File: config.mk
export PLATFORM = ihp-sg13g2
export DESIGN_NAME = sdram_wr_arbiter_flat
export DESIGN_NICKNAME = d
export VERILOG_FILES = /design/src/rtl/zsdram_pkg.sv /design/src/rtl/sdram_wr_arbiter_if.sv /design/src/rtl/zrr_pick.sv /design/src/rtl/sdram_wr_arbiter.sv /design/src/flat_wrapper.sv
export SDC_FILE = /design/constraint.sdc
export NUM_CORES = 1
export LEC_CHECK = 0
export BUFFER_PORTS_ARGS = -buffer_cell sg13g2_buf_2
export CAP_MARGIN = 25
export CORE_ASPECT_RATIO = 1.2
export CORE_MARGIN = 20
export CORE_UTILIZATION = 43
export DETAILED_ROUTE_END_ITERATION = 16
export PLACE_DENSITY = 0.82
export RECOVER_POWER = 50
export SLEW_MARGIN = 30
export SYNTH_ARGS = -nofsm -noshare
export SYNTH_HDL_FRONTEND = slang
export SYNTH_SLANG_ARGS = --single-unit
File: constraint.sdc
create_clock -name clk -period 0.95 [get_ports clk]
set_input_delay 0.19 -clock clk [delete_from_list [all_inputs] [get_ports clk]]
set_output_delay 0.19 -clock clk [all_outputs]
set_load 0.005 [all_outputs]
File: src/rtl/zsdram_pkg.sv
// Shared definitions for the SDRAM write-port arbiter slice.
// Holds the default bus widths, the burst length and the arbiter FSM state encoding.
// Also holds the round-robin pointer advance helper.
package zsdram_pkg;

  // Bank(2) + Row(13) + Column(9)
  localparam int SDRAM_ADDR_W = 24;
  localparam int SDRAM_DATA_W = 16;
  // Each SDRAM write moves a fixed burst of four data words.
  localparam int BURST_WORDS  = 4;

  typedef enum logic [1:0] {
    ST_IDLE    = 2'd0,
    ST_SETUP   = 2'd1,
    ST_ISSUE   = 2'd2,
    ST_RELEASE = 2'd3
  } wr_state_e;

  // Index of the client after idx, wrapping at n.
  function automatic int rr_next(input int idx, input int n);
    return (idx + 1 >= n) ? 0 : idx + 1;
  endfunction

endpackage

File: src/rtl/sdram_wr_arbiter_if.sv
// SDRAM controller write-port bundle: one address, four burst data words, a level request and a done pulse.
// Ports: wr_addr, wr_data1..4 and wr_req are driven by the arbiter (master); wr_done is driven by the
// controller (slave) as a one-cycle pulse.
interface sdram_wr_arbiter_if #(
  parameter int ADDR_W = 24,
  parameter int DATA_W = 16
);
  logic [ADDR_W-1:0] wr_addr;
  logic [DATA_W-1:0] wr_data1;
  logic [DATA_W-1:0] wr_data2;
  logic [DATA_W-1:0] wr_data3;
  logic [DATA_W-1:0] wr_data4;
  logic              wr_req;
  logic              wr_done;

  modport master (
    output wr_addr, wr_data1, wr_data2, wr_data3, wr_data4, wr_req,
    input  wr_done
  );

  modport slave (
    input  wr_addr, wr_data1, wr_data2, wr_data3, wr_data4, wr_req,
    output wr_done
  );
endinterface

File: src/rtl/zrr_pick.sv
// Combinational round-robin pick: the first asserted request found searching upward from ptr_i, wrapping.
// Ports: req_i (request vector), ptr_i (search start) -> vld_o (any request), onehot_o, idx_o (winner).
// Pure logic with no state; outputs are zero when no request is asserted.
module zrr_pick #(
  parameter int NUM_REQ = 2,
  parameter int PTR_W   = 1
) (
  input  logic [NUM_REQ-1:0] req_i,
  input  logic [PTR_W-1:0]   ptr_i,
  output logic               vld_o,
  output logic [NUM_REQ-1:0] onehot_o,
  output logic [PTR_W-1:0]   idx_o
);

  logic [PTR_W-1:0] cand;

  always_comb begin
    vld_o    = 1'b0;
    onehot_o = '0;
    idx_o    = '0;
    cand     = '0;
    for (int off = 0; off < NUM_REQ; off++) begin
      cand = PTR_W'((int'(ptr_i) + off) % NUM_REQ);
      if (!vld_o && req_i[cand]) begin
        vld_o          = 1'b1;
        onehot_o[cand] = 1'b1;
        idx_o          = cand;
      end
    end
  end

endmodule

File: src/rtl/sdram_wr_arbiter.sv
// Round-robin arbiter sharing one SDRAM write port (address + 4-word burst) between NUM_REQ clients.
// Ports: clk, rst (sync, active-high), en (gates new grants), iReq/iAddr/iData per client,
// oDone (one-cycle per-client pulse), oGrant (one-hot owner), oTimeout_Err, sdram (controller bundle).
// Optional macro WR_TIMEOUT_EN: bounds the wait for wr_done to TIMEOUT_CYC cycles and flags a sticky error.
module sdram_wr_arbiter
  import zsdram_pkg::*;
#(
  parameter int NUM_REQ     = 2,
  parameter int ADDR_W      = SDRAM_ADDR_W,
  parameter int DATA_W      = SDRAM_DATA_W,
  parameter int TIMEOUT_CYC = 4096
) (
  input  logic                                clk,
  input  logic                                rst,
  input  logic                                en,
  input  logic [NUM_REQ-1:0]                  iReq,
  input  logic [NUM_REQ*ADDR_W-1:0]           iAddr,
  input  logic [NUM_REQ*BURST_WORDS*DATA_W-1:0] iData,
  output logic [NUM_REQ-1:0]                  oDone,
  output logic [NUM_REQ-1:0]                  oGrant,
  output logic                                oTimeout_Err,
  sdram_wr_arbiter_if.master                  sdram
);

  localparam int PTR_W = $clog2(NUM_REQ);

  if (NUM_REQ < 2 || NUM_REQ > 4 || TIMEOUT_CYC < 2) begin : g_param_chk
    $error("sdram_wr_arbiter: NUM_REQ must be 2..4 and TIMEOUT_CYC at least 2");
  end

  // Packed views of the flat client buses: element k is client k.
  logic [NUM_REQ-1:0][ADDR_W-1:0]                  cli_addr;
  logic [NUM_REQ-1:0][BURST_WORDS-1:0][DATA_W-1:0] cli_data;
  assign cli_addr = iAddr;
  assign cli_data = iData;

  wr_state_e                         state_q, state_d;
  logic [PTR_W-1:0]                  ptr_q, ptr_d;
  logic [PTR_W-1:0]                  idx_q, idx_d;
  logic [NUM_REQ-1:0]                grant_q, grant_d;
  logic [NUM_REQ-1:0]                done_q, done_d;
  logic                              req_q, req_d;
  logic [ADDR_W-1:0]                 addr_q, addr_d;
  logic [BURST_WORDS-1:0][DATA_W-1:0] data_q, data_d;

  logic                              pick_vld;
  logic [NUM_REQ-1:0]                pick_onehot;
  logic [PTR_W-1:0]                  pick_idx;

`ifdef WR_TIMEOUT_EN
  localparam int CNT_W = $clog2(TIMEOUT_CYC);
  logic [CNT_W-1:0] cnt_q, cnt_d;
  logic             err_q, err_d;
  logic             timeout_hit;
  assign timeout_hit = (cnt_q == CNT_W'(TIMEOUT_CYC - 1));
`else
  logic             timeout_hit;
  assign timeout_hit = 1'b0;
`endif

  zrr_pick #(
    .NUM_REQ (NUM_REQ),
    .PTR_W   (PTR_W)
  ) u_pick (
    .req_i    (iReq),
    .ptr_i    (ptr_q),
    .vld_o    (pick_vld),
    .onehot_o (pick_onehot),
    .idx_o    (pick_idx)
  );

  always_comb begin
    state_d = state_q;
    ptr_d   = ptr_q;
    idx_d   = idx_q;
    grant_d = grant_q;
    done_d  = '0;
    req_d   = req_q;
    addr_d  = addr_q;
    data_d  = data_q;
`ifdef WR_TIMEOUT_EN
    cnt_d   = cnt_q;
    err_d   = err_q;
`endif
    unique case (state_q)
      ST_IDLE: begin
        if (en && pick_vld) begin
          grant_d = pick_onehot;
          idx_d   = pick_idx;
          addr_d  = cli_addr[pick_idx];
          data_d  = cli_data[pick_idx];
          state_d = ST_SETUP;
        end
      end
      ST_SETUP: begin
        // Address/data have been stable for one cycle; raise the request on the way into ISSUE.
        req_d   = 1'b1;
        state_d = ST_ISSUE;
`ifdef WR_TIMEOUT_EN
        cnt_d   = '0;
`endif
      end
      ST_ISSUE: begin
        if (sdram.wr_done || timeout_hit) begin
          req_d   = 1'b0;
          done_d  = grant_q;
          ptr_d   = PTR_W'(rr_next(int'(idx_q), NUM_REQ));
          state_d = ST_RELEASE;
`ifdef WR_TIMEOUT_EN
          // A done arriving on the final counted cycle still counts as a clean completion.
          if (!sdram.wr_done) begin
            err_d = 1'b1;
          end
`endif
        end
`ifdef WR_TIMEOUT_EN
        else begin
          cnt_d = cnt_q + 1'b1;
        end
`endif
      end
      ST_RELEASE: begin
        // Gap cycle so the served client can drop iReq before requests are sampled again.
        grant_d = '0;
        state_d = ST_IDLE;
      end
      default: state_d = ST_IDLE;
    endcase
  end

  always_ff @(posedge clk) begin
    if (rst) begin
      state_q <= ST_IDLE;
      ptr_q   <= '0;
      idx_q   <= '0;
      grant_q <= '0;
      done_q  <= '0;
      req_q   <= 1'b0;
      addr_q  <= '0;
      data_q  <= '0;
`ifdef WR_TIMEOUT_EN
      cnt_q   <= '0;
      err_q   <= 1'b0;
`endif
    end else begin
      state_q <= state_d;
      ptr_q   <= ptr_d;
      idx_q   <= idx_d;
      grant_q <= grant_d;
      done_q  <= done_d;
      req_q   <= req_d;
      addr_q  <= addr_d;
      data_q  <= data_d;
`ifdef WR_TIMEOUT_EN
      cnt_q   <= cnt_d;
      err_q   <= err_d;
`endif
    end
  end

  assign oGrant         = grant_q;
  assign oDone          = done_q;
  assign sdram.wr_addr  = addr_q;
  assign sdram.wr_data1 = data_q[0];
  assign sdram.wr_data2 = data_q[1];
  assign sdram.wr_data3 = data_q[2];
  assign sdram.wr_data4 = data_q[3];
  assign sdram.wr_req   = req_q;

`ifdef WR_TIMEOUT_EN
  assign oTimeout_Err = err_q;
`else
  assign oTimeout_Err = 1'b0;
`endif

endmodule

File: src/flat_wrapper.sv
// flat-port wrapper written by rule: the top's interface ports become plain ports
module sdram_wr_arbiter_flat import zsdram_pkg::*;
#(
  parameter int NUM_REQ     = 2,
  parameter int ADDR_W      = SDRAM_ADDR_W,
  parameter int DATA_W      = SDRAM_DATA_W,
  parameter int TIMEOUT_CYC = 4096
)
  (clk, rst, en, iReq, iAddr, iData, oDone, oGrant, oTimeout_Err, sdram_wr_addr, sdram_wr_data1, sdram_wr_data2, sdram_wr_data3, sdram_wr_data4, sdram_wr_req, sdram_wr_done);
  sdram_wr_arbiter_if #(.ADDR_W(ADDR_W), .DATA_W(DATA_W)) sdram_i ();
  input  logic clk;
  input  logic rst;
  input  logic en;
  input  logic [NUM_REQ-1:0] iReq;
  input  logic [NUM_REQ*ADDR_W-1:0] iAddr;
  input  logic [NUM_REQ*BURST_WORDS*DATA_W-1:0] iData;
  output logic [NUM_REQ-1:0] oDone;
  output logic [NUM_REQ-1:0] oGrant;
  output logic oTimeout_Err;
  output wire logic [$bits(sdram_i.wr_addr)-1:0] sdram_wr_addr;
  output wire logic [$bits(sdram_i.wr_data1)-1:0] sdram_wr_data1;
  output wire logic [$bits(sdram_i.wr_data2)-1:0] sdram_wr_data2;
  output wire logic [$bits(sdram_i.wr_data3)-1:0] sdram_wr_data3;
  output wire logic [$bits(sdram_i.wr_data4)-1:0] sdram_wr_data4;
  output wire logic [$bits(sdram_i.wr_req)-1:0] sdram_wr_req;
  input wire logic [$bits(sdram_i.wr_done)-1:0] sdram_wr_done;
  assign sdram_wr_addr = sdram_i.wr_addr;
  assign sdram_wr_data1 = sdram_i.wr_data1;
  assign sdram_wr_data2 = sdram_i.wr_data2;
  assign sdram_wr_data3 = sdram_i.wr_data3;
  assign sdram_wr_data4 = sdram_i.wr_data4;
  assign sdram_wr_req = sdram_i.wr_req;
  assign sdram_i.wr_done = sdram_wr_done;
  sdram_wr_arbiter #(.NUM_REQ(NUM_REQ), .ADDR_W(ADDR_W), .DATA_W(DATA_W), .TIMEOUT_CYC(TIMEOUT_CYC)) u_core (.clk(clk), .rst(rst), .en(en), .iReq(iReq), .iAddr(iAddr), .iData(iData), .oDone(oDone), .oGrant(oGrant), .oTimeout_Err(oTimeout_Err), .sdram(sdram_i));
endmodule
File: ihp-sg13g2_excerpts/config.mk
# From ihp-sg13g2/config.mk (excerpt)
# The design's config.mk overrides what is set with ?=.
export DONT_USE_CELLS += \
sg13g2_lgcp_1 \
sg13g2_sighold \
sg13g2_slgcp_1 \
sg13g2_dfrbp_2
export IO_PLACER_V ?= Metal2
export IO_PLACER_H ?= Metal3
export CORE_MARGIN ?= 17.5
export PLACE_DENSITY ?= 0.65
export MIN_ROUTING_LAYER    ?= Metal2
export MAX_ROUTING_LAYER    ?= Metal5
File: ihp-sg13g2_excerpts/tech.lef
# From ihp-sg13g2/lef/sg13g2_tech.lef (excerpt)
LAYER Metal2
  TYPE ROUTING ;
  DIRECTION VERTICAL ;
  PITCH 0.48 ;
  WIDTH 0.20 ;
END Metal2
LAYER Metal3
  TYPE ROUTING ;
  DIRECTION HORIZONTAL ;
  PITCH 0.42 ;
  WIDTH 0.20 ;
END Metal3
LAYER Metal4
  TYPE ROUTING ;
  DIRECTION VERTICAL ;
  PITCH 0.48 ;
  WIDTH 0.20 ;
END Metal4
LAYER Metal5
  TYPE ROUTING ;
  DIRECTION HORIZONTAL ;
  PITCH 0.42 ;
  WIDTH 0.20 ;
END Metal5
# From ihp-sg13g2/lef/sg13g2_stdcell.lef (excerpt)
SITE CoreSite
  CLASS CORE ;
  SIZE 0.48 BY 3.78 ;
END CoreSite
File: ihp-sg13g2_excerpts/setRC.tcl
# From ihp-sg13g2/setRC.tcl (excerpt)
# kohm/um and pF/um, for estimates until the routed wires are extracted.
set_layer_rc -layer Metal2 -resistance 2.53519E-03 -capacitance 1.69121E-04
set_layer_rc -layer Metal3 -resistance 1.54329E-03 -capacitance 1.82832E-04
set_layer_rc -layer Metal4 -resistance 6.31424E-04 -capacitance 1.66454E-04
set_layer_rc -layer Metal5 -resistance 6.84051E-04 -capacitance 8.57431E-05
set_wire_rc -signal -resistance 2.07259E-03 -capacitance 1.73072E-04
set_wire_rc -clock -resistance 2.48603E-03 -capacitance 1.44812E-04
File: ihp-sg13g2_excerpts/cells.lib
/* Parts of the Liberty data used for synthesis and timing (excerpt, values as in the source).
   Cells: for some kinds of gate, the type with the most instances after synthesis. It also covers
   part of the worst setup path after layout. Delay tables are given for some arcs of that path, cut
   to the rows and columns near its slews and loads. Where several tables fit an arc's edges, the
   slowest sets its delay; tables that set no delay on this path are left out. Other cells,
   attributes and tables are omitted. */
/* ihp-sg13g2/lib/sg13g2_stdcell_typ_1p20V_25C.lib */
library (sg13g2_stdcell_typ_1p20V_25C) {
  delay_model : table_lookup;
  capacitive_load_unit (1,pf);
  leakage_power_unit : "1pW";
  time_unit : "1ns";
  voltage_unit : "1V";
  nom_temperature : 25;
  nom_voltage : 1.2;
  operating_conditions (sg13g2_stdcell_typ_1p20V_25C) {
    process : 1;
    temperature : 25;
    voltage : 1.2;
  }
  lu_table_template (TIMING_DELAY_7x7ds1) {
    variable_1 : input_net_transition;
    variable_2 : total_output_net_capacitance;
  }
  cell (sg13g2_a221oi_1) {
    area : 14.5152;
    pin (Y) {
      direction : "output";
      function : "!((A1*A2)+(B1*B2)+C1)";
      max_capacitance : 0.3;
      timing () {
        related_pin : "B1";
        timing_sense : negative_unate;
        timing_type : combinational;
        when : "(A1 * !A2 * B2 * !C1)";
        cell_rise (TIMING_DELAY_7x7ds1) {
          index_1 ("0.0186, 0.0966");
          index_2 ("0.001, 0.0234");
          values ( \
            "0.0954356, 0.296232", \
            "0.122105, 0.32595" \
          );
        }
      }
    }
    pin (A1) {
      direction : "input";
      capacitance : 0.00296655;
    }
    pin (A2) {
      direction : "input";
      capacitance : 0.00300247;
    }
    pin (B1) {
      direction : "input";
      capacitance : 0.00292453;
    }
    pin (B2) {
      direction : "input";
      capacitance : 0.00302059;
    }
    pin (C1) {
      direction : "input";
      capacitance : 0.0028559;
    }
  }
  cell (sg13g2_dfrbpq_1) {
    area : 48.9888;
    cell_leakage_power : 510.516;
    pin (Q) {
      direction : "output";
      function : "IQ";
      max_capacitance : 0.3;
    }
    pin (CLK) {
      direction : "input";
      capacitance : 0.00276968;
    }
    pin (D) {
      direction : "input";
      capacitance : 0.00141962;
    }
    pin (RESET_B) {
      direction : "input";
      capacitance : 0.00508666;
    }
    ff (IQ,IQN) {
      clear : "RESET_B'";
      clocked_on : "CLK";
      next_state : "D";
    }
  }
  cell (sg13g2_dfrbpq_2) {
    area : 50.8032;
    pin (Q) {
      direction : "output";
      function : "IQ";
      max_capacitance : 0.6;
      timing () {
        related_pin : "CLK";
        timing_sense : non_unate;
        timing_type : rising_edge;
        cell_fall (TIMING_DELAY_7x7ds1) {
          index_1 ("0.0186, 0.0966, 0.174");
          index_2 ("0.001, 0.0468, 0.078");
          values ( \
            "0.166796, 0.229169, 0.264228", \
            "0.204373, 0.266674, 0.301771", \
            "0.229688, 0.291984, 0.327085" \
          );
        }
      }
    }
    pin (CLK) {
      direction : "input";
      capacitance : 0.00277906;
    }
    pin (D) {
      direction : "input";
      capacitance : 0.00142328;
    }
    pin (RESET_B) {
      direction : "input";
      capacitance : 0.00513072;
    }
    ff (IQ,IQN) {
      clear : "RESET_B'";
      clocked_on : "CLK";
      next_state : "D";
    }
  }
  cell (sg13g2_inv_1) {
    area : 5.4432;
    cell_leakage_power : 63.0032;
    pin (Y) {
      direction : "output";
      function : "!(A)";
      max_capacitance : 0.3;
    }
    pin (A) {
      direction : "input";
      capacitance : 0.00286745;
    }
  }
  cell (sg13g2_nand2b_2) {
    area : 14.5152;
    pin (Y) {
      direction : "output";
      function : "!(!A_N*B)";
      max_capacitance : 0.6;
      timing () {
        related_pin : "B";
        timing_sense : negative_unate;
        timing_type : combinational;
        cell_fall (TIMING_DELAY_7x7ds1) {
          index_1 ("0.0966, 0.174");
          index_2 ("0.001, 0.0468, 0.078");
          values ( \
            "0.0485484, 0.170376, 0.237851", \
            "0.0602434, 0.206255, 0.277839" \
          );
        }
      }
    }
    pin (A_N) {
      direction : "input";
      capacitance : 0.00219968;
    }
    pin (B) {
      direction : "input";
      capacitance : 0.00561566;
    }
  }
  cell (sg13g2_nor2_1) {
    area : 7.2576;
    cell_leakage_power : 82.9235;
    pin (Y) {
      direction : "output";
      function : "!(A+B)";
      max_capacitance : 0.3;
    }
    pin (A) {
      direction : "input";
      capacitance : 0.00304068;
    }
    pin (B) {
      direction : "input";
      capacitance : 0.00291906;
    }
  }
  cell (sg13g2_nor3_2) {
    area : 16.3296;
    pin (Y) {
      direction : "output";
      function : "!(A+B+C)";
      max_capacitance : 0.6;
      timing () {
        related_pin : "B";
        timing_sense : negative_unate;
        timing_type : combinational;
        cell_rise (TIMING_DELAY_7x7ds1) {
          index_1 ("0.0186, 0.0966, 0.174");
          index_2 ("0.001, 0.0468, 0.078");
          values ( \
            "0.0646975, 0.269395, 0.406645", \
            "0.0892436, 0.298488, 0.43628", \
            "0.103805, 0.324675, 0.46273" \
          );
        }
      }
    }
    pin (A) {
      direction : "input";
      capacitance : 0.00575969;
    }
    pin (B) {
      direction : "input";
      capacitance : 0.0057518;
    }
    pin (C) {
      direction : "input";
      capacitance : 0.00557185;
    }
  }
}
== The excerpt's cells in the synthesized netlist ==
{| class="wikitable"
|+ Cells by type
! library cell !! count !! total area (um^2)
|-
| dfrbpq_1 || 97 || 4,751.9
|-
| nor2_1 || 92 || 667.7
|-
| inv_1 || 90 || 489.9
|-
| a221oi_1 || 88 || 1,277.3
|-
| nand2b_2 || 2 || 29.0
|-
| nor3_2 || 1 || 16.3
|-
| types not in the excerpt (19) || 158 || 1,618.4
|-
| all cells || 528 || 8,850.6
|}

== Slew, load and delay along the final worst setup path ==
Extracted parasitics: loads include the wires, and delays are computed at the effective capacitance, not at the whole load.

* Kind: register to register
* Clock arrival at the launching flip-flop: 0.2916 ns

{| class="wikitable"
|+ Arc by arc
! library cell !! timing arc !! edge in and out !! input wire delay (ns) !! slew at the input (ns) !! load (pF) !! cell delay (ns) !! output arrival (ns)
|-
| dfrbpq_2 || CLK to Q || rise to fall || 0.0000 || 0.0289 || 0.0112 || 0.1856 || 0.4773
|-
| nand2b_2 || A_N to Y || fall to fall || 0.0001 || 0.0307 || 0.0101 || 0.1107 || 0.5881
|-
| nor3_2 || B to Y || fall to rise || 0.0001 || 0.0441 || 0.0122 || 0.1229 || 0.7111
|-
| nand2b_2 || B to Y || rise to fall || 0.0002 || 0.1108 || 0.0155 || 0.0906 || 0.8018
|-
| buf_4 || A to X || fall to fall || 0.0001 || 0.0703 || 0.0329 || 0.1092 || 0.9111
|-
| buf_4 || A to X || fall to fall || 0.0005 || 0.0398 || 0.0444 || 0.1026 || 1.0142
|-
| a221oi_1 || B1 to Y || fall to rise || 0.0002 || 0.0476 || 0.0068 || 0.1577 || 1.1722
|}

* Arrival: 1.1722 ns
* Required time: 1.0876 ns
* Path slack: -0.0847 ns

==> impl_metrics.ini <==
[place]
dp_cells = 933
dp.final_hpwl_mm = 21.0
io_buffers = 274
gp_congestion = 0.627
placed_area_um2 = 12600

[drt]
drc_errors = 0
vias_per_cell = 5.04
wl_metal4_um = 571
vias = 4881
drt_pass1_iterations = 5
wl_metal2_mm = 13.2
avgRoutedWirePerCell_um = 27.1
drtIter0Drc = 264
ant_nets = 0
wl_mm = 26.3
wl_metal3_mm = 12.4

[power]
p_per_area_nw_per_um2 = 842
ir_worst_vdd_mv = 19.0
leakagePower_nw = 476
total_power_w = 0.0119

[timing]
skew_ns = 0.00401
tightest_slew_ns = 0.169
setup_viol = 86
fmax_ghz = 0.966
hold_viol_final = 0
drv_slew = 0
fin_crit_sh_pct = 109
drv_fanout = 1
relSlewSlack_pct = 93.2
rsz0062_at_grt = yes
min_period_ns = 1.03
fin_ws_ns = -0.0847
finalSetupTns_ns = -3.55

[synthesis]
ys_seq_area_share_pct = 53.7
synth_area_um2 = 8850
synth_cells = 528
ys_ff_latch = 97
ys_dominant_reg_cell = dfrbpq_1
synthDistinctLibCells = 25
yosysWarningCount = 1
synth.avg_cell_area_um2 = 16.8

[cts]
cts_tree = done
path_clk_slew_ns = 0.03
htreeDepth = 4
clock_path_buffers = 2
clock-sinks = 97
root_buffer = buf_8
cts_made_buffers = 17
clock_latency_ns = 0.29

[min_path]
hold_class = input port to flip-flop
whs_path_depth = 3

[setup_path]
cp.depth = 6
cp_max_fo = 8
cp_top_family = simple AND/OR/NAND/NOR gates
cp.required_ns = 1.09
cp.arrival_ns = 1.17
cp-end-kind = flip-flop
crit_slowest_cell = dfrbpq_2
critical_path_class = flip-flop to flip-flop
crit_buf_inv = 2
cp-start-kind = flip-flop
cpPeakStageDelay_ns = 0.19
rr_worst_depth = 6
crit_chain = nand2b_2 > nor3_2 > nand2b_2 > buf_4 > buf_4 > a221oi_1

[job]
max_cap_violations = 0

[layout]
fin_area_um2 = 14100
mostFrequentLayoutCells = 279 x buf_2, 105 x inv_1, 97 x tiehi, 95 x dfrbpq_1, 89 x nand2b_1
final_common_cell = buf_2
seq_area_um2 = 4760
multi_input_area_um2 = 3180
n_antenna_cell = 0
syn_to_final_growth_pct = 59.1
drive_gt1_share_pct = 40.8
fin_nets = 1137
fin_util_pct = 71.3
stdcell_count = 968
nFillCells = 896

[floorplan]
io_pins = 276
die_h_um = 197
taps = 0
die_area_um2 = 33700
start_util_pct = 44.8
rows = 40
die_width_um = 171
core_um2 = 19700

[grt]
grt_pass1_vias = 5206
grt_max_degree = 17
grt.total_usage_pct = 10.4
grt_antenna_before_repair = 0
gr-total-overflow = 0
grt_pass1_wl_mm = 38.5

[outcome]
outcome = finished, violations left
violations = fanout limit, setup timing
==> cells in the mapped netlist, types with 2 or more instances <==
cell type,count,area [um^2]
a221oi_1,88,1280
a21o_1,2,25.4
buf_1,13,94.3
o21ai_1,3,27.2
buf_16,3,136
nand2b_2,2,29.0
nand2b_1,89,807
dfrbpq_1,97,4750
buf_2,16,145
nand2_1,2,14.5
and2_1,3,27.2
inv_1,90,490
buf_8,2,47.2
a21oi_1,2,18.1
nor2b_1,3,27.2
buf_4,10,145
nor3_1,4,36.3
nor2_1,92,668
==> logic make-up after synthesis <==
kind of cell / Yosys count / synth area share (%)
and+or+nand+nor: 199 / 18.8
DFF: 97 / 53.7
xor gates and xnor gates: 1 / 0.164
AOI/OAI and AO/OA: 95 / 15.2
other: 2 / 0.164
buffers and inverters: 134 / 12.0
==> per-stage QoR <==
stage	hold slack (ns)	worst slack, ns
after global routing	0.0473	-0.182
final	0.0679	-0.0847
after global placement	0.276	-0.165
after floorplan	0.273	-0.0708
after detailed placement	0.279	-0.174
after CTS	0.0487	-0.0951
==> final timing paths <==
check                                  startpoint                   endpoint  slack (ns)
worst max register to register  u_core.state_q[1]  u_core.sdram.wr_data4[13]       -0.08
worst min register to register   u_core.oGrant[0]            u_core.oDone[0]        0.29
worst min-delay path                     iAddr[4]    u_core.sdram.wr_addr[4]        0.07
worst max-delay path            u_core.state_q[1]  u_core.sdram.wr_data4[13]       -0.08
==> report_power, final <==
part / switching (W) / internal [W] / total [W]
Sequential: 0.000169 / 0.00614 / 0.00631
Combinational: 0.000726 / 0.000981 / 0.00171
Clock: 0.00127 / 0.00257 / 0.00383
==> final cells by class <==
cell class                      count  area share, %
Tie cell                           98           5.05
Timing Repair Buffer              356           29.2
Clock inverter                     15          0.580
Multi-Input combinational cell    295           22.6
Sequential cell                    97           33.8
Clock buffer                       17           5.32
Inverter                           90           3.48
==> flip-flops by register name (all words and copies together), names as in the netlist <==
name / cells
u_core.idx_q: 1
u_core.oDone: 2
u_core.oGrant: 2
u_core.ptr_q: 1
u_core.sdram.wr_addr: 24
u_core.sdram.wr_data1: 16
u_core.sdram.wr_data2: 16
u_core.sdram.wr_data3: 16
u_core.sdram.wr_data4: 16
u_core.sdram.wr_req: 1
u_core.state_q: 2
==> repair_timing <==
action	in CTS	in global routing
endpoints found under the setup margin	91	91
resized for setup	68	14
hold buffers	0	0
pin swaps	6	5
setup buffers	3	1
==> layer usage <==
metal   up-vias  track usage, %  share of wire (%)
Metal1     2613               -                  -
Metal2     2160            24.8                 50
Metal3      106            17.4                 47
Metal4        2          0.0803                2.2
Metal5        -               0              0.049
==> tightest hold or removal path, stage by stage <==
cell and delay [ns]:
buf_2 0.06, inv_1 0.03, a221oi_1 0.05
Power figures use the tool's default switching activity.
